The PDK used here is ASAP7 with modified .lib files: the timing, capacitance and power values were changed, while the .lef, .gds and wire RC files are unchanged. All results below are for the modified .lib, and differ from what the original PDK gives.

### src/rtl/cog_loader.sv
// Launch-time loader: copies LONGS longs from hub memory into cog RAM starting
// at CA_BASE, one req/ack hub read followed by one cog RAM write per long.
//
// state | meaning
// IDLE  | waiting for start; all strobes low
// FETCH | hub_req high at base+cnt until hub_ack; hub_q captured into dreg
// WRITE | dreg written to cog RAM at CA_BASE+cnt; cnt advances
// DONE  | one-cycle completion pulse, then back to IDLE
module cog_loader #(
  parameter int LONGS   = 496,
  parameter int CA_BASE = 0,
  parameter int HW      = 14
) (
  input  logic          clk,
  input  logic          res,
  input  logic          start,
  input  logic [HW-1:0] ptr,
  input  logic          abort,
  output logic          busy,
  output logic          done,
  output logic          hub_req,
  output logic [HW-1:0] hub_a,
  input  logic          hub_ack,
  input  logic [31:0]   hub_q,
  output logic          ram_ena,
  output logic          ram_w,
  output logic [8:0]    ram_a,
  output logic [31:0]   ram_d
);

  typedef enum logic [1:0] {IDLE, FETCH, WRITE, DONE} state_t;

  localparam logic [9:0] LAST = 10'(LONGS - 1);
  localparam logic [8:0] CA   = 9'(CA_BASE);

  state_t        state, state_nx;
  logic [HW-1:0] base;
  logic [HW-1:0] hub_a_r;
  logic [9:0]    cnt;
  logic [31:0]   dreg;
  logic [8:0]    ram_a_r;

  always_ff @(posedge clk) begin
    if (res) state <= IDLE;
    else     state <= state_nx;
  end

  always_comb begin
    state_nx = state;
    case (state)
      IDLE:  if (start && !abort) state_nx = FETCH;
      FETCH: begin
        if (abort)        state_nx = IDLE;
        else if (hub_ack) state_nx = WRITE;
      end
      WRITE: begin
        if (abort)            state_nx = IDLE;
        else if (cnt == LAST) state_nx = DONE;
        else                  state_nx = FETCH;
      end
      DONE:    state_nx = IDLE;
      default: state_nx = IDLE;
    endcase
  end

  // Addresses are registered one transition ahead so the buses come straight
  // from flops and simply hold their last value while idle.
  always_ff @(posedge clk) begin
    if (res) begin
      base    <= '0;
      cnt     <= '0;
      dreg    <= '0;
      hub_a_r <= '0;
      ram_a_r <= '0;
    end else begin
      case (state)
        IDLE: begin
          if (start && !abort) begin
            base    <= ptr;
            cnt     <= '0;
            hub_a_r <= ptr;
          end
        end
        FETCH: begin
          if (hub_ack && !abort) begin
            dreg    <= hub_q;
            ram_a_r <= CA + cnt[8:0];
          end
        end
        WRITE: begin
          if (!abort) begin
            cnt     <= cnt + 10'd1;
            hub_a_r <= base + HW'(cnt + 10'd1);
          end
        end
        default: ;
      endcase
    end
  end

  // Strobes are killed combinationally by abort, and by res so that no write
  // lands in the reset cycle.
  always_comb begin
    busy    = 1'b0;
    done    = 1'b0;
    hub_req = 1'b0;
    ram_ena = 1'b0;
    ram_w   = 1'b0;
    case (state)
      FETCH: begin
        busy    = 1'b1;
        hub_req = !abort && !res;
      end
      WRITE: begin
        busy    = 1'b1;
        ram_ena = !abort && !res;
        ram_w   = !abort && !res;
      end
      DONE:    done = 1'b1;
      default: ;
    endcase
  end

  assign hub_a = hub_a_r;
  assign ram_a = ram_a_r;
  assign ram_d = dreg;

endmodule
### config.mk
export PLATFORM = asap7
export DESIGN_NAME = cog_loader
export DESIGN_NICKNAME = d
export VERILOG_FILES = /design/src/rtl/cog_loader.sv
export SDC_FILE = /design/constraint.sdc
export NUM_CORES = 1
export LEC_CHECK = 0
export ABC_AREA = 1
export BC_NLDM_LIB_FILES = /design/modified/asap7sc7p5t_AO_RVT_FF_nldm_211120.lib /design/modified/asap7sc7p5t_INVBUF_RVT_FF_nldm_220122.lib /design/modified/asap7sc7p5t_OA_RVT_FF_nldm_211120.lib /design/modified/asap7sc7p5t_SIMPLE_RVT_FF_nldm_211120.lib /design/modified/asap7sc7p5t_SEQ_RVT_FF_nldm_220123.lib
export BUFFER_PORTS_ARGS = -buffer_cell BUFx4_ASAP7_75t_R
export CORE_MARGIN = 2.5
export CORE_UTILIZATION = 60
export CORNER = BC
export CTS_CLUSTER_SIZE = 25
export DETAILED_ROUTE_END_ITERATION = 12
export PLACE_DENSITY = 0.95
export SLEW_MARGIN = 15
export SYNTH_ARGS = -nofsm -noshare
export SYNTH_HDL_FRONTEND = slang
export SYNTH_SLANG_ARGS = --single-unit
### constraint.sdc
# times in ps, capacitances in fF
create_clock -name clk -period 360 [get_ports clk]
set_clock_uncertainty 20 [all_clocks]
set_input_delay 18 -clock clk [delete_from_list [all_inputs] [get_ports clk]]
set_output_delay 18 -clock clk [all_outputs]
set_load 1 [all_outputs]
### asap7_excerpts/config.mk
# Some lines of asap7/config.mk
# The design's config.mk overrides what is set with ?=.
export DONT_USE_CELLS          = *x1p*_ASAP7* *xp*_ASAP7*
export DONT_USE_CELLS          += SDF* ICG*
export MIN_ROUTING_LAYER       ?= M2
export MIN_CLK_ROUTING_LAYER   ?= M4
export MAX_ROUTING_LAYER       ?= M7
### asap7_excerpts/tech.lef
# Some lines of asap7/lef/asap7_tech_1x_201209.lef
LAYER M1
  TYPE ROUTING ;
  DIRECTION VERTICAL ;
  PITCH 0.036 ;
  WIDTH 0.018 ;
END M1
LAYER M2
  TYPE ROUTING ;
  DIRECTION HORIZONTAL ;
  WIDTH 0.018 ;
  PITCH 0.045 0.036 ;
END M2
LAYER M3
  TYPE ROUTING ;
  DIRECTION VERTICAL ;
  PITCH 0.036 ;
  WIDTH 0.018 ;
END M3
LAYER M4
  TYPE ROUTING ;
  DIRECTION HORIZONTAL ;
  PITCH 0.048 ;
  WIDTH 0.024 ;
END M4
LAYER M5
  TYPE ROUTING ;
  DIRECTION VERTICAL ;
  PITCH 0.048 ;
  WIDTH 0.024 ;
END M5
LAYER M6
  TYPE ROUTING ;
  DIRECTION HORIZONTAL ;
  PITCH 0.064 ;
  WIDTH 0.032 ;
END M6
LAYER M7
  TYPE ROUTING ;
  DIRECTION VERTICAL ;
  PITCH 0.064 ;
  WIDTH 0.032 ;
  TYPE ROUTING ;
  DIRECTION VERTICAL ;
END M7
# Some lines of asap7/lef/asap7sc7p5t_28_R_1x_220121a.lef
SITE asap7sc7p5t
  CLASS CORE ;
  SIZE 0.054 BY 0.270 ;
END asap7sc7p5t
### asap7_excerpts/setRC.tcl
# Some lines of asap7/setRC.tcl
# Resistance in kohm and capacitance in fF, per um of wire. Final timing uses extracted values instead.
set_layer_rc -layer M2 -resistance 4.62311E-02 -capacitance 1.84542E-01
set_layer_rc -layer M3 -resistance 3.63251E-02 -capacitance 1.53955E-01
set_layer_rc -layer M4 -resistance 2.03083E-02 -capacitance 1.89434E-01
set_layer_rc -layer M5 -resistance 1.93005E-02 -capacitance 1.71593E-01
set_layer_rc -layer M6 -resistance 1.18619E-02 -capacitance 1.76146E-01
set_layer_rc -layer M7 -resistance 1.25311E-02 -capacitance 1.47030E-01
set_wire_rc -signal -resistance 3.23151E-02 -capacitance 1.73323E-01
set_wire_rc -clock -resistance 5.13971E-02 -capacitance 1.44549E-01
### asap7_excerpts/modified/cells.lib
/* modified .lib: these are not the original PDK's values */
/* An excerpt, not the whole library; the values are the modified ones that the flow read. Cells:
   for some kinds of gate, the type with the most instances after synthesis of run 1. It also covers
   part of the worst setup path after layout of run 1. Delay tables are given for some arcs of that
   path, cut to the rows and columns near its slews and loads. Further tables are examples, with
   their first few index points only. All files have the units and conditions of the first.
   Everything else is left out. */
/* /design/modified/asap7sc7p5t_AO_RVT_FF_nldm_211120.lib (modified) */
library (asap7sc7p5t_AO_RVT_FF_nldm_211120) {
  delay_model : table_lookup;
  capacitive_load_unit (1,ff);
  leakage_power_unit : "1pW";
  time_unit : "1ps";
  voltage_unit : "1V";
  nom_voltage : 0.77;
  lu_table_template (delay_template_7x7_x1) {
    variable_1 : input_net_transition;
    variable_2 : total_output_net_capacitance;
  }
  cell (AOI21x1_ASAP7_75t_R) {
    area : 0.11664;
    leakage_power () {
      value : 143.811;
    }
    pin (Y) {
      direction : output;
      function : "(!A1 * !B) + (!A2 * !B)";
      max_capacitance : 23.04;
      timing () {
        related_pin : "A1";
        timing_sense : negative_unate;
        timing_type : combinational;
        cell_rise (delay_template_7x7_x1) {
          index_1 ("5, 10");
          index_2 ("0.36, 0.72");
          values ( \
            "3.64057, 4.27267", \
            "4.21409, 4.9168" \
          );
        }
      }
    }
    pin (A1) {
      direction : input;
      capacitance : 1.40096;
      rise_capacitance : 1.38231;
      fall_capacitance : 1.40096;
    }
    pin (A2) {
      direction : input;
      capacitance : 1.23144;
      rise_capacitance : 1.23039;
      fall_capacitance : 1.23144;
    }
    pin (B) {
      direction : input;
      capacitance : 1.40303;
      rise_capacitance : 1.40303;
      fall_capacitance : 1.40022;
    }
  }
}
/* /design/modified/asap7sc7p5t_INVBUF_RVT_FF_nldm_220122.lib (modified) */
library (asap7sc7p5t_INVBUF_RVT_FF_nldm_211120) {
  lu_table_template (delay_template_7x7_x1) {
    variable_1 : input_net_transition;
    variable_2 : total_output_net_capacitance;
  }
  cell (BUFx2_ASAP7_75t_R) {
    area : 0.0729;
    leakage_power () {
      value : 173.957;
    }
    pin (Y) {
      direction : output;
      function : "A";
      max_capacitance : 92.16;
      timing () {
        related_pin : "A";
        timing_sense : positive_unate;
        timing_type : combinational;
        cell_rise (delay_template_7x7_x1) {
          index_1 ("5, 10, 20");
          index_2 ("1.44, 2.88");
          values ( \
            "8.59811, 10.1477", \
            "9.63125, 11.1769", \
            "11.4622, 12.9981" \
          );
        }
      }
    }
    pin (A) {
      direction : input;
      capacitance : 0.663598;
      rise_capacitance : 0.663598;
      fall_capacitance : 0.663212;
    }
  }
  cell (INVx1_ASAP7_75t_R) {
    area : 0.04374;
    leakage_power () {
      value : 40.1179;
    }
    pin (Y) {
      direction : output;
      function : "!A";
      max_capacitance : 46.08;
    }
    pin (A) {
      direction : input;
      capacitance : 0.752088;
      rise_capacitance : 0.752046;
      fall_capacitance : 0.752088;
    }
  }
  cell (INVx2_ASAP7_75t_R) {
    area : 0.05832;
    pin (Y) {
      direction : output;
      function : "!A";
      max_capacitance : 92.16;
      timing () {
        related_pin : "A";
        timing_sense : negative_unate;
        timing_type : combinational;
        cell_fall (delay_template_7x7_x1) {
          index_1 ("10, 20, 40, 80");
          index_2 ("2.88, 5.76");
          values ( \
            "4.62016, 6.69396", \
            "5.90739, 8.4906", \
            "7.57668, 11.0258", \
            "9.56952, 14.1537" \
          );
        }
      }
    }
    pin (A) {
      direction : input;
      capacitance : 1.4525;
      rise_capacitance : 1.45144;
      fall_capacitance : 1.4525;
    }
  }
}
/* /design/modified/asap7sc7p5t_OA_RVT_FF_nldm_211120.lib (modified) */
library (asap7sc7p5t_OA_RVT_FF_nldm_211120) {
  lu_table_template (delay_template_7x7_x1) {
    variable_1 : input_net_transition;
    variable_2 : total_output_net_capacitance;
  }
  power_lut_template (power_template_7x7_x1) {
    variable_1 : input_transition_time;
    variable_2 : total_output_net_capacitance;
  }
  cell (OA211x2_ASAP7_75t_R) {
    area : 0.11664;
    leakage_power () {
      value : 220.839;
    }
    pin (Y) {
      direction : output;
      function : "(A1 * B * C) + (A2 * B * C)";
      max_capacitance : 92.16;
      timing () {
        related_pin : "A2";
        timing_sense : positive_unate;
        timing_type : combinational;
        cell_rise (delay_template_7x7_x1) {
          index_1 ("80, 160, 320");
          index_2 ("1.44, 2.88, 5.76");
          values ( \
            "16.9634, 18.497, 20.984", \
            "20.5159, 22.1233, 24.6875", \
            "24.4292, 26.2958, 29.0736" \
          );
        }
      }
      internal_power () {
        related_pin : "C";
        when : "(!A1 * A2 * B)";
        rise_power (power_template_7x7_x1) {
          index_1 ("5, 10");
          index_2 ("1.44, 2.88, 5.76");
          values ( \
            "0.357969, 0.367327, 0.38173", \
            "0.354649, 0.363691, 0.378218" \
          );
        }
      }
    }
    pin (A1) {
      direction : input;
      capacitance : 0.579048;
      rise_capacitance : 0.574204;
      fall_capacitance : 0.579048;
    }
    pin (A2) {
      direction : input;
      capacitance : 0.610348;
      rise_capacitance : 0.609972;
      fall_capacitance : 0.610348;
    }
    pin (B) {
      direction : input;
      capacitance : 0.467608;
      rise_capacitance : 0.467608;
      fall_capacitance : 0.460411;
    }
    pin (C) {
      direction : input;
      capacitance : 0.478569;
      rise_capacitance : 0.478569;
      fall_capacitance : 0.469882;
    }
  }
}
/* /design/modified/asap7sc7p5t_SIMPLE_RVT_FF_nldm_211120.lib (modified) */
library (asap7sc7p5t_SIMPLE_RVT_FF_nldm_250407) {
  lu_table_template (delay_template_7x7) {
    variable_1 : input_net_transition;
    variable_2 : total_output_net_capacitance;
  }
  power_lut_template (power_template_7x7) {
    variable_1 : input_transition_time;
    variable_2 : total_output_net_capacitance;
  }
  cell (AND3x1_ASAP7_75t_R) {
    area : 0.08748;
    cell_leakage_power : 101.237;
    leakage_power () {
      value : 101.237;
    }
    pin (Y) {
      direction : output;
      function : "(A * B * C)";
      max_capacitance : 46.08;
      timing () {
        related_pin : "A";
        timing_sense : positive_unate;
        timing_type : combinational;
        cell_fall (delay_template_7x7) {
          index_1 ("10, 20");
          index_2 ("5.76, 11.52");
          values ( \
            "22.818, 35.4891", \
            "25.2528, 37.9373" \
          );
        }
      }
    }
    pin (A) {
      direction : input;
      capacitance : 0.777453;
      rise_capacitance : 0.776382;
      fall_capacitance : 0.777453;
    }
    pin (B) {
      direction : input;
      capacitance : 0.728812;
      rise_capacitance : 0.728812;
      fall_capacitance : 0.715518;
    }
    pin (C) {
      direction : input;
      capacitance : 0.768046;
      rise_capacitance : 0.768046;
      fall_capacitance : 0.753839;
    }
  }
  cell (FAx1_ASAP7_75t_R) {
    area : 0.20412;
    cell_leakage_power : 328.672;
    leakage_power () {
      value : 328.672;
    }
    pin (CON) {
      direction : output;
      function : "(!A * !B) + (!A * !CI) + (!B * !CI)";
      max_capacitance : 46.08;
      timing () {
        related_pin : "A";
        timing_sense : negative_unate;
        timing_type : combinational;
        cell_rise (delay_template_7x7) {
          index_1 ("5, 10, 20");
          index_2 ("0.72, 1.44, 2.88");
          values ( \
            "10.675, 13.5478, 19.2301", \
            "11.7043, 14.5867, 20.2858", \
            "13.5871, 16.4694, 22.1829" \
          );
        }
      }
    }
    pin (SN) {
      direction : output;
      function : "(A * B * !CI) + (A * !B * CI) + (!A * B * CI) + (!A * !B * !CI)";
      max_capacitance : 46.08;
    }
    pin (A) {
      direction : input;
      capacitance : 1.98198;
      rise_capacitance : 1.98198;
      fall_capacitance : 1.98016;
    }
    pin (B) {
      direction : input;
      capacitance : 2.17472;
      rise_capacitance : 2.17155;
      fall_capacitance : 2.17472;
    }
    pin (CI) {
      direction : input;
      capacitance : 1.60175;
      rise_capacitance : 1.59957;
      fall_capacitance : 1.60175;
    }
  }
  cell (NAND2x1_ASAP7_75t_R) {
    area : 0.08748;
    cell_leakage_power : 105.883;
    leakage_power () {
      value : 105.883;
    }
    pin (Y) {
      direction : output;
      function : "(!A) + (!B)";
      max_capacitance : 46.08;
      internal_power () {
        related_pin : "B";
        rise_power (power_template_7x7) {
          index_1 ("5, 10, 20");
          index_2 ("0.72, 1.44, 2.88");
          values ( \
            "0.419567, 0.458722, 0.494549", \
            "0.38267, 0.416641, 0.456155", \
            "0.369626, 0.389949, 0.417213" \
          );
        }
      }
    }
    pin (A) {
      direction : input;
      capacitance : 1.15451;
      rise_capacitance : 1.15451;
      fall_capacitance : 1.11848;
    }
    pin (B) {
      direction : input;
      capacitance : 1.15619;
      rise_capacitance : 1.15447;
      fall_capacitance : 1.15619;
    }
  }
  cell (NAND2x2_ASAP7_75t_R) {
    area : 0.1458;
    pin (Y) {
      direction : output;
      function : "(!A) + (!B)";
      max_capacitance : 92.16;
      timing () {
        related_pin : "B";
        timing_sense : negative_unate;
        timing_type : combinational;
        cell_rise (delay_template_7x7) {
          index_1 ("20, 40, 80");
          index_2 ("23.04, 46.08, 92.16");
          values ( \
            "22.3381, 39.1334, 72.6303", \
            "26.1601, 42.9878, 76.5061", \
            "33.7426, 50.7731, 84.2644" \
          );
        }
      }
    }
    pin (A) {
      direction : input;
      capacitance : 2.24603;
      rise_capacitance : 2.24603;
      fall_capacitance : 2.17872;
    }
    pin (B) {
      direction : input;
      capacitance : 2.37728;
      rise_capacitance : 2.37321;
      fall_capacitance : 2.37728;
    }
  }
  cell (NOR2x1_ASAP7_75t_R) {
    area : 0.08748;
    cell_leakage_power : 71.5617;
    leakage_power () {
      value : 71.5617;
    }
    pin (Y) {
      direction : output;
      function : "(!A * !B)";
      max_capacitance : 46.08;
      timing () {
        related_pin : "A";
        timing_sense : negative_unate;
        timing_type : combinational;
        cell_rise (delay_template_7x7) {
          index_1 ("5, 10, 20");
          index_2 ("0.72, 1.44, 2.88");
          values ( \
            "3.91273, 5.00209, 7.13275", \
            "4.61554, 5.73967, 7.88099", \
            "5.52098, 6.86126, 9.24061" \
          );
        }
      }
    }
    pin (A) {
      direction : input;
      capacitance : 1.08944;
      rise_capacitance : 1.05275;
      fall_capacitance : 1.08944;
    }
    pin (B) {
      direction : input;
      capacitance : 1.10419;
      rise_capacitance : 1.10419;
      fall_capacitance : 1.10223;
    }
  }
  cell (OR4x1_ASAP7_75t_R) {
    area : 0.10206;
    cell_leakage_power : 178.237;
    leakage_power () {
      value : 178.237;
    }
    pin (Y) {
      direction : output;
      function : "(A) + (B) + (C) + (D)";
      max_capacitance : 46.08;
      timing () {
        related_pin : "A";
        timing_sense : positive_unate;
        timing_type : combinational;
        cell_rise (delay_template_7x7) {
          index_1 ("5, 10");
          index_2 ("0.72, 1.44, 2.88");
          values ( \
            "7.35044, 8.86811, 11.7144", \
            "8.40069, 9.92019, 12.7748" \
          );
        }
      }
    }
    pin (A) {
      direction : input;
      capacitance : 0.584668;
      rise_capacitance : 0.584668;
      fall_capacitance : 0.583288;
    }
    pin (B) {
      direction : input;
      capacitance : 0.546144;
      rise_capacitance : 0.535908;
      fall_capacitance : 0.546144;
    }
    pin (C) {
      direction : input;
      capacitance : 0.544977;
      rise_capacitance : 0.533703;
      fall_capacitance : 0.544977;
    }
    pin (D) {
      direction : input;
      capacitance : 0.561094;
      rise_capacitance : 0.548836;
      fall_capacitance : 0.561094;
    }
  }
  cell (XOR2x2_ASAP7_75t_R) {
    area : 0.16038;
    cell_leakage_power : 287.05;
    leakage_power () {
      value : 287.05;
    }
    pin (Y) {
      direction : output;
      function : "(A * !B) + (!A * B)";
      max_capacitance : 92.16;
      timing () {
        related_pin : "A";
        timing_sense : non_unate;
        timing_type : combinational;
        cell_rise (delay_template_7x7) {
          index_1 ("5, 10, 20");
          index_2 ("1.44, 2.88");
          values ( \
            "15.7255, 17.4855", \
            "16.7244, 18.4872", \
            "18.4616, 20.2259" \
          );
        }
      }
    }
    pin (A) {
      direction : input;
      capacitance : 1.2647;
      rise_capacitance : 1.16677;
      fall_capacitance : 1.2647;
    }
    pin (B) {
      direction : input;
      capacitance : 1.37381;
      rise_capacitance : 1.37381;
      fall_capacitance : 1.3655;
    }
  }
}
/* /design/modified/asap7sc7p5t_SEQ_RVT_FF_nldm_220123.lib (modified) */
library (asap7sc7p5t_SEQ_RVT_FF_nldm_220123) {
  lu_table_template (delay_template_7x7) {
    variable_1 : input_net_transition;
    variable_2 : total_output_net_capacitance;
  }
  power_lut_template (passive_power_template_7x1) {
    variable_1 : input_transition_time;
  }
  cell (DFFHQNx1_ASAP7_75t_R) {
    area : 0.2916;
    leakage_power () {
      value : 188.373;
    }
    pin (QN) {
      direction : output;
      function : "IQN";
      max_capacitance : 46.08;
      timing () {
        related_pin : "CLK";
        timing_sense : non_unate;
        timing_type : rising_edge;
        cell_rise (delay_template_7x7) {
          index_1 ("20, 40");
          index_2 ("5.76, 11.52, 23.04");
          values ( \
            "29.0102, 37.3078, 53.118", \
            "30.9388, 39.2363, 55.0488" \
          );
        }
      }
    }
    pin (CLK) {
      direction : input;
      capacitance : 0.584651;
      rise_capacitance : 0.579543;
      fall_capacitance : 0.584651;
      internal_power () {
        when : "(!D * !QN)";
        fall_power (passive_power_template_7x1) {
          index_1 ("5, 10, 20");
          values ( \
            "0.788333, 0.78197, 0.776306" \
          );
        }
      }
    }
    pin (D) {
      direction : input;
      capacitance : 0.695912;
      rise_capacitance : 0.695912;
      fall_capacitance : 0.693567;
    }
    ff (IQN,IQNN) {
      clocked_on : "CLK";
      next_state : "!D";
    }
  }
}
The following results are with the modified .lib, not the original.
Use of the excerpt's cells after synthesis of run 1
Cells by type
  INVx1: number 115, area 5.030 um^2
  NAND2x1: number 90, area 7.873 um^2
  DFFHQNx1: number 81, area 23.620 um^2
  OA211x2: number 49, area 5.715 um^2
  NOR2x1: number 48, area 4.199 um^2
  AOI21x1: number 26, area 3.033 um^2
  BUFx2: number 19, area 1.385 um^2
  AND3x1: number 8, area 0.700 um^2
  XOR2x2: number 5, area 0.802 um^2
  NAND2x2: number 4, area 0.583 um^2
  INVx2: number 2, area 0.117 um^2
  FAx1: number 1, area 0.204 um^2
  OR4x1: number 1, area 0.102 um^2
  other types (15): number 102, area 11.285 um^2
  all cells: number 551, area 64.648 um^2

Cell delays on the worst setup path of the routed design of run 1
Loads are pin plus wire capacitance. Wire resistance can move a delay away from a plain table lookup.
Launch
  path kind: reg-to-reg
  clock arrival at the launching flip-flop: 34.9 ps
Arc by arc
  DFFHQNx1: pins CLK->QN, transitions rise->rise, wire delay to the input 0.0 ps, slew at the input 23.5 ps, output load 6.49 fF, arc delay 30.2 ps, output arrival 65.1 ps
  INVx2: pins A->Y, transitions rise->fall, wire delay to the input 0.6 ps, slew at the input 24.7 ps, output load 4.03 fF, arc delay 7.1 ps, output arrival 72.8 ps
  AND3x1: pins A->Y, transitions fall->fall, wire delay to the input 0.2 ps, slew at the input 10.1 ps, output load 6.02 fF, arc delay 23.1 ps, output arrival 96.1 ps
  NAND2x2: pins B->Y, transitions fall->rise, wire delay to the input 0.8 ps, slew at the input 32.0 ps, output load 83.67 fF, arc delay 44.3 ps, output arrival 141.2 ps
  OA211x2: pins A2->Y, transitions rise->rise, wire delay to the input 44.8 ps, slew at the input 204.9 ps, output load 2.45 fF, arc delay 22.7 ps, output arrival 208.7 ps
  BUFx2: pins A->Y, transitions rise->rise, wire delay to the input 0.5 ps, slew at the input 9.3 ps, output load 1.09 fF, arc delay 9.1 ps, output arrival 218.2 ps
End of the path
  data arrival time: 218.4 ps
  data required time: 370.1 ps
  slack: 151.7 ps

The following results are with the modified .lib, not the original.
==> flow_summary.yaml, run 1 <==
layout:
  num_antenna_cells: 0
  final_layout_size_suffix_gt1_share_pct: 47.8
  area_growth_pct: 38.0
  final_area_um2: 89.2
  final.fill_count: 239
  fin_util_pct: 86.6
  final_nets: 856
pwr:
  swShare_pct: 23.0
  power_frac_seq_pct: 41.0
  comb_power_share_pct: 23.4
  p_leak_nw: 96.8
  switchingPower_uw: 224
  clockPowerShare_pct: 35.7
  power.density_mw_per_mm2: 10900
  ir_worst_vdd_mv: 5.09
  power.total_uw: 971
  p_int_uw: 747
sta:
  finalCritPeriodShare_pct: 57.8
  worstMarginPinSlew_ps: 205
  relSlewSlack_pct: 36.0
  setup_ws_ps: 152
  setup_viol: 0
  fmax_mhz: 4800
  drv_slew: 0
  post-route-min-period_ps: 208
  tns_ps: 0
  hold_viol_final: 0
  rsz0062_at_grt: "no"
yosys:
  syn_inst: 551
  synth_common_cells: "115 x INVx1, 90 x NAND2x1, 81 x DFFHQNx1, 49 x OA211x2, 48 x NOR2x1"
  synth_area_leaders: "DFFHQNx1 37%, NAND2x1 12%, OA211x2 8.8%, INVx1 7.8%, NOR2x1 6.5%"
  syn_area_um2: 64.6
  async_flop_share_pct: 0
  yosysTopAreaCell: "DFFHQNx1"
  ys_types: 28
  yosysMostFrequentCell: "INVx1"
  syn_nets: 603
  yosys_warnings: 1
  synth-seq-area-share_pct: 36.5
  avgSynthCellArea_um2: 0.117
  synth_flop_cell: "DFFHQNx1"
  synth_top_area_share_pct: 36.5
  ys_ff_latch: 81
critical_path:
  ff2ff_path_depth: 5
  path_cells: "INVx2 -> AND3x1 -> NAND2x2 -> OA211x2 -> BUFx2"
  crit_path_start: "state[0]"
  cpPeakStageDelay_ps: 44
  worst_setup_path_end_kind: "flip-flop"
  r2r_start: "state[0]"
  r2r_setup_slack_ps: 152
  crit_end: "ram_d[26]"
  cp_slowest_cell: "NAND2x2"
  crit_arrival_ps: 218
  reg2reg_to: "ram_d[26]"
  path_max_fanout: 82
  worst_ep_required_time_ps: 370
  critPathLaunchType: "flip-flop"
  worst-setup-path-type: "flip-flop to flip-flop"
grt:
  grt_pass1_vias: 6039
  grt_pass1_wl_um: 3370
  grt_usage_pct: 11.5
  grt_max_degree: 83
  grt_overflow: 0
outcome:
  status: "complete, no violations"
floorplanning:
  ios: 111
  die_x_um: 15.4
  initial_utilization_pct: 62.7
  die-area_um2: 237
  rows: 37
  die_y_um: 15.4
  core_area_um2: 103
placed_design:
  placed_area_um2: 76.2
  place.gp.congestion: 0.564
  port_buffers: 110
  dpl_worst_slack_ps: 187
  place.detailed.hpwl_um: 1190
routing:
  firstDrtPassIters: 4
  antenna_left: 0
  wl_per_cell_um: 2.81
  vias: 6614
  viasPerCell: 7.50
  dr.first_iter.drc_count: 178
  route.detailed.drc: 0
  drt-total-wl_um: 2480
worst_hold_path:
  hold_class: "input pin to flip-flop"
clock_tree:
  cts_made_buffers: 9
  cts_buffer_depth: 2
  clock-sinks: 81
  cts_tree: "built"
  htree_num_levels: 3
  clk_latency_ps: 35
  root_buffer: "BUFx2"
  cts_resized: 0
  clkTransAtPathRegs_ps: 24
job:
  max_cap_violations: 0
per-stage QoR:
step                hold slack [ps]  cells
finish                        0.167    882
global route                 -0.396    882
CTS                           -12.0    874
detailed placement             4.53    711
global placement               4.47    711
floorplan                     0.862    551
cells by family after synthesis:
kind of cell               after synthesis  share of synthesized area (%)
xor gates and xnor gates                 9                           2.23
adders and majority gates                1                          0.316
DFF                                     81                           36.5
and+or+nand+nor                        169                           24.9
AOI/OAI and AO/OA                      147                           24.8
buffers and inverters                  144                           11.2
critical path: cells and delay by family (launching register included):
kind | cells | cell delay [ps]
flops | 1 | 30
simple gates | 2 | 67
buf+inv | 2 | 16
compound gates | 1 | 23
routing by layer:
metal	up-vias	wire length (um)	track usage, %
M7	-	0	0
M6	2	0	0
M5	2	236	5.25
M4	203	371	5.22
M3	836	1260	26.3
M2	3336	610	19.0
M1	2235	-	-
how the worst min path moves through the flow:
stage / from / end / slack (ps) / cells after the start
after floorplan: ptr[10] / base[10] / 0.9 / 1
after global placement: hub_a[10] / hub_a[10] / 4 / 2
final: ptr[1] / base[1] / 0.2 / 5
after CTS: hub_ack / state[0] / -12 / 5
after global routing: ptr[1] / base[1] / -0.4 / 5
after detailed placement: hub_a[10] / hub_a[10] / 5 / 2
cell usage in the layout, fill, tap and decap left out, types with 2 or more instances in the layout:
cell      Yosys  routed
NAND2x2       4       4
INVx2         2       2
INVx1       115     115
DFFHQNx1     81      81
OAI21x1      16      16
BUFx4         0     110
NOR2x1       48      48
NAND3x1       5       5
NOR3x1        4       4
OA211x2      49      49
AOI21x1      26      26
OA21x2       30      30
XOR2x2        5       5
BUFx12        0       2
NAND2x1      90      90
INVx3         2       2
AND3x1        8       8
NOR2x2        5       5
AO21x1       25      25
BUFx2        19     167
XNOR2x2       4       4
flip-flops by register name, indices dropped and copies added (netlist names):
name	flops
ram_a	9
state	2
hub_a	14
base	14
cnt	10
ram_d	32
layout make-up:
class                   instances  area (um2)  share of cell area, %
inverters                     119        5.29                   5.93
flip-flops and latches         81        23.6                   26.5
repair buffers                267        22.7                   25.4
well taps                      74        2.16                   2.42
multi-input cells             326        33.8                   37.8
clock buffers                  15        1.71                   1.91
power groups by stage:
stage | clock [mW] | combinational (mW) | sequential [mW]
floorplan | 0 | 0.0922 | 0.408
global route | 0.348 | 0.230 | 0.398
CTS | 0.336 | 0.213 | 0.396
global placement | 0 | 0.156 | 0.410
finish | 0.346 | 0.227 | 0.398
detailed placement | 0 | 0.158 | 0.410
repair_timing:
item                                    4_1_cts  5_1_grt
hold buffers                                148        8
endpoints found under the setup margin        0        0
setup buffers                                 0        0
endpoints found under the hold margin        63        5
Power figures use the tool's default switching activity.
==> run 2: changes to the inputs <==
--- a/config.mk
+++ b/config.mk
@@ -9,11 +9,11 @@
 export BC_NLDM_LIB_FILES = /design/modified/asap7sc7p5t_AO_RVT_FF_nldm_211120.lib /design/modified/asap7sc7p5t_INVBUF_RVT_FF_nldm_220122.lib /design/modified/asap7sc7p5t_OA_RVT_FF_nldm_211120.lib /design/modified/asap7sc7p5t_SIMPLE_RVT_FF_nldm_211120.lib /design/modified/asap7sc7p5t_SEQ_RVT_FF_nldm_220123.lib
 export BUFFER_PORTS_ARGS = -buffer_cell BUFx4_ASAP7_75t_R
 export CORE_MARGIN = 2.5
-export CORE_UTILIZATION = 60
+export CORE_UTILIZATION = 50
 export CORNER = BC
 export CTS_CLUSTER_SIZE = 25
 export DETAILED_ROUTE_END_ITERATION = 12
-export PLACE_DENSITY = 0.95
+export PLACE_DENSITY = 0.87
 export SLEW_MARGIN = 15
 export SYNTH_ARGS = -nofsm -noshare
 export SYNTH_HDL_FRONTEND = slang
==> constraint.sdc (replaced) <==
# times in ps, capacitances in fF
create_clock -name clk -period 190 [get_ports clk]
set_clock_uncertainty 20 [all_clocks]
set_input_delay 9.5 -clock clk [delete_from_list [all_inputs] [get_ports clk]]
set_output_delay 9.5 -clock clk [all_outputs]
set_load 1 [all_outputs]
The following results are with the modified .lib, not the original.
==> run 2 against run 1 <==
Global-route usage decreased by 3.3 points. Critical endpoint is now ram_ena. Die area increased by 13%. Final cell count increased by 7.5%. First-iteration DRC count decreased by 3.9%. Critical path depth increased by 2. Critical path type is now flip-flop to output port. Combinational power increased by 110%. Register-to-register slack got worse by 130 ps. Wire length decreased by 15%. Sequential power increased by 90%. Worst hold slack improved by 0.89 ps. Worst setup slack got worse by 130 ps. Cell area increased by 5.1%.
==> flow_summary.yaml, run 2 (synthesis results as in run 1) <==
sta:
  tns_ps: 0
  setup_viol: 0
  post-route-min-period_ps: 169
  worstMarginPinSlew_ps: 65.2
  setup_ws_ps: 20.7
  rsz0062_at_grt: "no"
  fmax_mhz: 5910
  relSlewSlack_pct: 79.6
  finalCritPeriodShare_pct: 89.1
  drv_slew: 0
  hold_viol_final: 0
  fin_hold_ws_ps: 1.06
pwr:
  swShare_pct: 22.8
  clockPowerShare_pct: 32.9
  p_leak_nw: 104
  power.total_mw: 1.82
  p_int_mw: 1.41
  comb_power_share_pct: 25.7
  power.density_mw_per_mm2: 19400
  ir_worst_vdd_mv: 10.9
  switchingPower_uw: 416
  power_frac_seq_pct: 41.4
floorplanning:
  initial_utilization_pct: 51.7
  die_y_um: 16.4
  core_area_um2: 125
  rows: 41
  die_x_um: 16.4
  die-area_um2: 268
  ios: 111
routing:
  vias: 6307
  dr.first_iter.drc_count: 171
  viasPerCell: 6.65
  wl_per_cell_um: 2.23
  antenna_left: 0
  drt-total-wl_um: 2120
  route.detailed.drc: 0
  firstDrtPassIters: 4
critical_path:
  path_buf_inv: 4
  worst_ep_required_time_ps: 161
  worst-setup-path-type: "flip-flop to output port"
  crit_family: "buffers and inverters"
  critPathLaunchType: "flip-flop"
  worst_setup_path_end_kind: "output port"
  path_cells: "INVx2 -> NOR2x2 -> INVx3 -> NOR2x2 -> INVx1 -> NOR2x1 -> BUFx4"
  path_max_fanout: 14
  crit_arrival_ps: 140
  cp_slowest_cell: "DFFHQNx1"
  cpPeakStageDelay_ps: 27
  cpMostUsedCell: "NOR2x2"
clock_tree:
  cts_tree: "built"
  cts_made_buffers: 9
  root_buffer: "BUFx4"
  clock-sinks: 81
  clkTransAtPathRegs_ps: 15
  cts_buffer_depth: 2
  htree_num_levels: 3
  clk_latency_ps: 33
  cts_setup_buffers: 0
layout:
  final_layout_size_suffix_gt1_share_pct: 51.3
  area_growth_pct: 45.1
  num_antenna_cells: 0
  final_area_um2: 93.8
  largest_register_ffs: 32
  final_common_cell: "BUFx2"
  mostFrequentLayoutCells: "210 x BUFx2, 119 x BUFx4, 115 x INVx1"
  final_nets: 914
grt:
  grt_usage_pct: 8.20
  grt_max_degree: 37
  grt_pass1_wl_um: 2810
  grt_overflow: 0
  grt_pass1_vias: 5622
worst_hold_path:
  hold_class: "input pin to flip-flop"
placed_design:
  place.gp.congestion: 0.539
  place.detailed.hpwl_um: 1220
  dpl_worst_slack_ps: 40.2
  placed_area_um2: 77.1
  port_buffers: 110
outcome:
  status: "complete, no violations"
job:
  max_cap_violations: 0
[run 2: power by group through the flow]
stage	sequential [mW]	clock, mW	combinational (mW)
floorplan	0.773	0	0.175
global placement	0.777	0	0.301
detailed placement	0.777	0	0.304
CTS	0.756	0.588	0.413
global route	0.757	0.613	0.479
finish	0.756	0.600	0.469
[run 2: worst paths after layout]
| path | to | cells after the start | from | slack, ps |
|---|---|---|---|---|
| worst max-delay path | ram_ena | 7 | state[0] | 21 |
| worst min-delay path | hub_a[13] | 7 | ptr[13] | 1 |
| worst max register to register | hub_a[10] | 10 | state[0] | 23 |
| worst min register to register | hub_a[13] | 3 | base[13] | 6 |
[run 2: per-stage QoR]
step	cells	util [%]
4_1_cts	890	71.7
3_5_place_dp	725	61.7
6_report	948	75.1
5_1_grt	948	75.1
2_1_floorplan	551	-
3_3_place_gp	725	61.7
[run 2: final cells by class]
cell class,count,area [um2]
clock buffer,13,1.41
clock inverter,2,0.146
fill,417,31.1
inverter,119,5.29
multi-input combinational,326,33.8
sequential,81,23.6
tap,82,2.39
timing repair buffer,325,27.2
[run 2: what timing repair did]
action | 4_1_cts | 5_1_grt
setup endpoints to repair | 0 | 0
endpoints found under the hold margin | 71 | 60
hold buffers | 150 | 58
resized for setup | 0 | 0
[run 2: worst min-delay path, stage by stage]
cell	delay [ps]
BUFx2	7
BUFx4	11
BUFx2	8
NAND2x1	4
BUFx2	8
AO21x1	8
OAI21x1	3
[run 2: metal layers]
metal | track usage, % | vias up | routed length (um)
M1 | - | 2351 | -
M2 | 13.7 | 3287 | 573
M3 | 19.1 | 548 | 1170
M4 | 3.63 | 119 | 244
M5 | 3.05 | 2 | 130
M6 | 0 | 0 | 1
M7 | 0 | - | 0
==> run 3: changes to the inputs <==
--- a/config.mk
+++ b/config.mk
@@ -8,11 +8,13 @@
 export ABC_AREA = 1
 export BC_NLDM_LIB_FILES = /design/modified/asap7sc7p5t_AO_RVT_FF_nldm_211120.lib /design/modified/asap7sc7p5t_INVBUF_RVT_FF_nldm_220122.lib /design/modified/asap7sc7p5t_OA_RVT_FF_nldm_211120.lib /design/modified/asap7sc7p5t_SIMPLE_RVT_FF_nldm_211120.lib /design/modified/asap7sc7p5t_SEQ_RVT_FF_nldm_220123.lib
 export BUFFER_PORTS_ARGS = -buffer_cell BUFx4_ASAP7_75t_R
+export CORE_ASPECT_RATIO = 0.6
 export CORE_MARGIN = 2.5
 export CORE_UTILIZATION = 50
 export CORNER = BC
 export CTS_CLUSTER_SIZE = 25
 export DETAILED_ROUTE_END_ITERATION = 12
+export MAX_ROUTING_LAYER = M5
 export PLACE_DENSITY = 0.87
 export SLEW_MARGIN = 15
 export SYNTH_ARGS = -nofsm -noshare
The following results are with the modified .lib, not the original.
==> run 3 against run 2 <==
Non-clock buffer count grew 13. Flip-flop and latch count is the same. Worst setup slack lost 2.4 ps. Largest cell class unchanged. Highest routed layer is now M5.
==> flow_summary.yaml, run 3 (synthesis results as in run 1) <==
outcome:
  status: "complete, no violations"
layout:
  final.fill_count: 434
  multiInputGateArea_um2: 33.8
  fin_util_pct: 77.3
  seqCellArea_um2: 23.6
  area_growth_pct: 46.5
  final_common_cell: "BUFx2"
  num_antenna_cells: 0
  final_layout_size_suffix_gt1_share_pct: 52.0
  final_nets: 927
  largest_register_ffs: 32
  mostFrequentLayoutCells: "221 x BUFx2, 119 x BUFx4, 115 x INVx1"
sta:
  worstMarginPinSlew_ps: 63.5
  relSlewSlack_pct: 80.2
  finalCritPeriodShare_pct: 90.4
  fmax_mhz: 5820
  tns_ps: 0
  setup_viol: 0
  hold_viol_final: 0
  rsz0062_at_grt: "no"
  post-route-min-period_ps: 172
  drv_slew: 0
critical_path:
  r2r_setup_slack_ps: 21
  worst_setup_path_end_kind: "output port"
  critPathLaunchType: "flip-flop"
  path_max_fanout: 14
  worst_ep_required_time_ps: 161
  worst-setup-path-type: "flip-flop to output port"
  crit_arrival_ps: 142
routing:
  vias: 6122
  firstDrtPassIters: 4
  antenna_left: 0
  route.detailed.drc: 0
  dr.first_iter.drc_count: 224
  wl_per_cell_um: 2.14
  drt-total-wl_um: 2020
  viasPerCell: 6.50
clock_tree:
  clkTransAtPathRegs_ps: 16
  ctsHoldBuffers: 145
  htree_num_levels: 3
  clk_latency_ps: 34
  clock-sinks: 81
  cts_made_buffers: 9
  cts_setup_buffers: 0
  root_buffer: "BUFx4"
  cts_tree: "built"
  cts_resized: 0
  cts_buffer_depth: 2
placed_design:
  place.gp.congestion: 0.622
  port_buffers: 110
  place.detailed.hpwl_um: 1240
floorplanning:
  die_y_um: 13.8
  die_x_um: 19.7
  core_area_um2: 122
  rows: 31
  ios: 111
  initial_utilization_pct: 52.8
  die-area_um2: 272
grt:
  grt_max_degree: 40
  grt_usage_pct: 10.3
  grt_pass1_wl_um: 2780
  grt_overflow: 0
  grt_pass1_vias: 5447
pwr:
  ir_worst_vdd_mv: 8.81
  comb_power_share_pct: 26.3
  power_frac_seq_pct: 41.7
  p_int_mw: 1.34
  switchingPower_uw: 467
  clockPowerShare_pct: 32.0
  power.density_mw_per_mm2: 19100
  p_leak_nw: 105
  swShare_pct: 25.8
job:
  max_cap_violations: 0
worst_hold_path:
  hold_class: "input pin to flip-flop"
==> run 3: final timing paths <==
path | startpoint | endpoint | cells after the start
worst max-delay path | state[0] | ram_ena | 7
worst min register to register | hub_a[3] | hub_a[3] | 2
worst min-delay path | ptr[9] | hub_a[9] | 7
worst max register to register | state[0] | hub_a[13] | 11
==> run 3: final cells by class <==
class | instances | share of cell area (%)
clock buffer | 9 | 0.970
clock inverter | 7 | 1.25
inverter | 119 | 5.59
multi-input combinational | 326 | 35.7
sequential | 81 | 24.9
tap | 62 | 1.91
timing repair buffer | 338 | 29.7
==> run 3: per-layer routing <==
metal	routed length (um)	vias to the layer above	GRT usage (%)
M1	-	2378	-
M2	626	3160	16.5
M3	1010	494	15.6
M4	293	90	4.11
M5	88	0	2.25
M6	0	0	-
M7	0	-	-
==> run 3: power groups by stage <==
stage	clock network (mW)	logic [mW]	registers, mW
final	0.579	0.475	0.755
after global routing	0.599	0.487	0.756
after CTS	0.578	0.408	0.754
after detailed placement	0	0.305	0.777
after global placement	0	0.302	0.777
after floorplan	0	0.175	0.773
==> run 3: stage by stage <==
step	setup WS (ps)	instance area [um2]	cells	hold slack [ps]	power [mW]
CTS	22.6	89.2	866	-29.0	1.74
global route	14.4	94.7	942	0.261	1.84
floorplan	60.2	64.6	551	-7.64	0.948
finish	18.3	94.7	942	0.380	1.81
detailed placement	41.3	76.5	705	4.12	1.08
global placement	44.5	76.5	705	4.07	1.08
==> run 3: worst max-delay path: stages, from the launching register on <==
cell      delay (ps)
DFFHQNx1          28
INVx2              7
NOR2x2            15
INVx3             14
NOR2x2             8
INVx1              8
NOR2x1             8
BUFx4             13
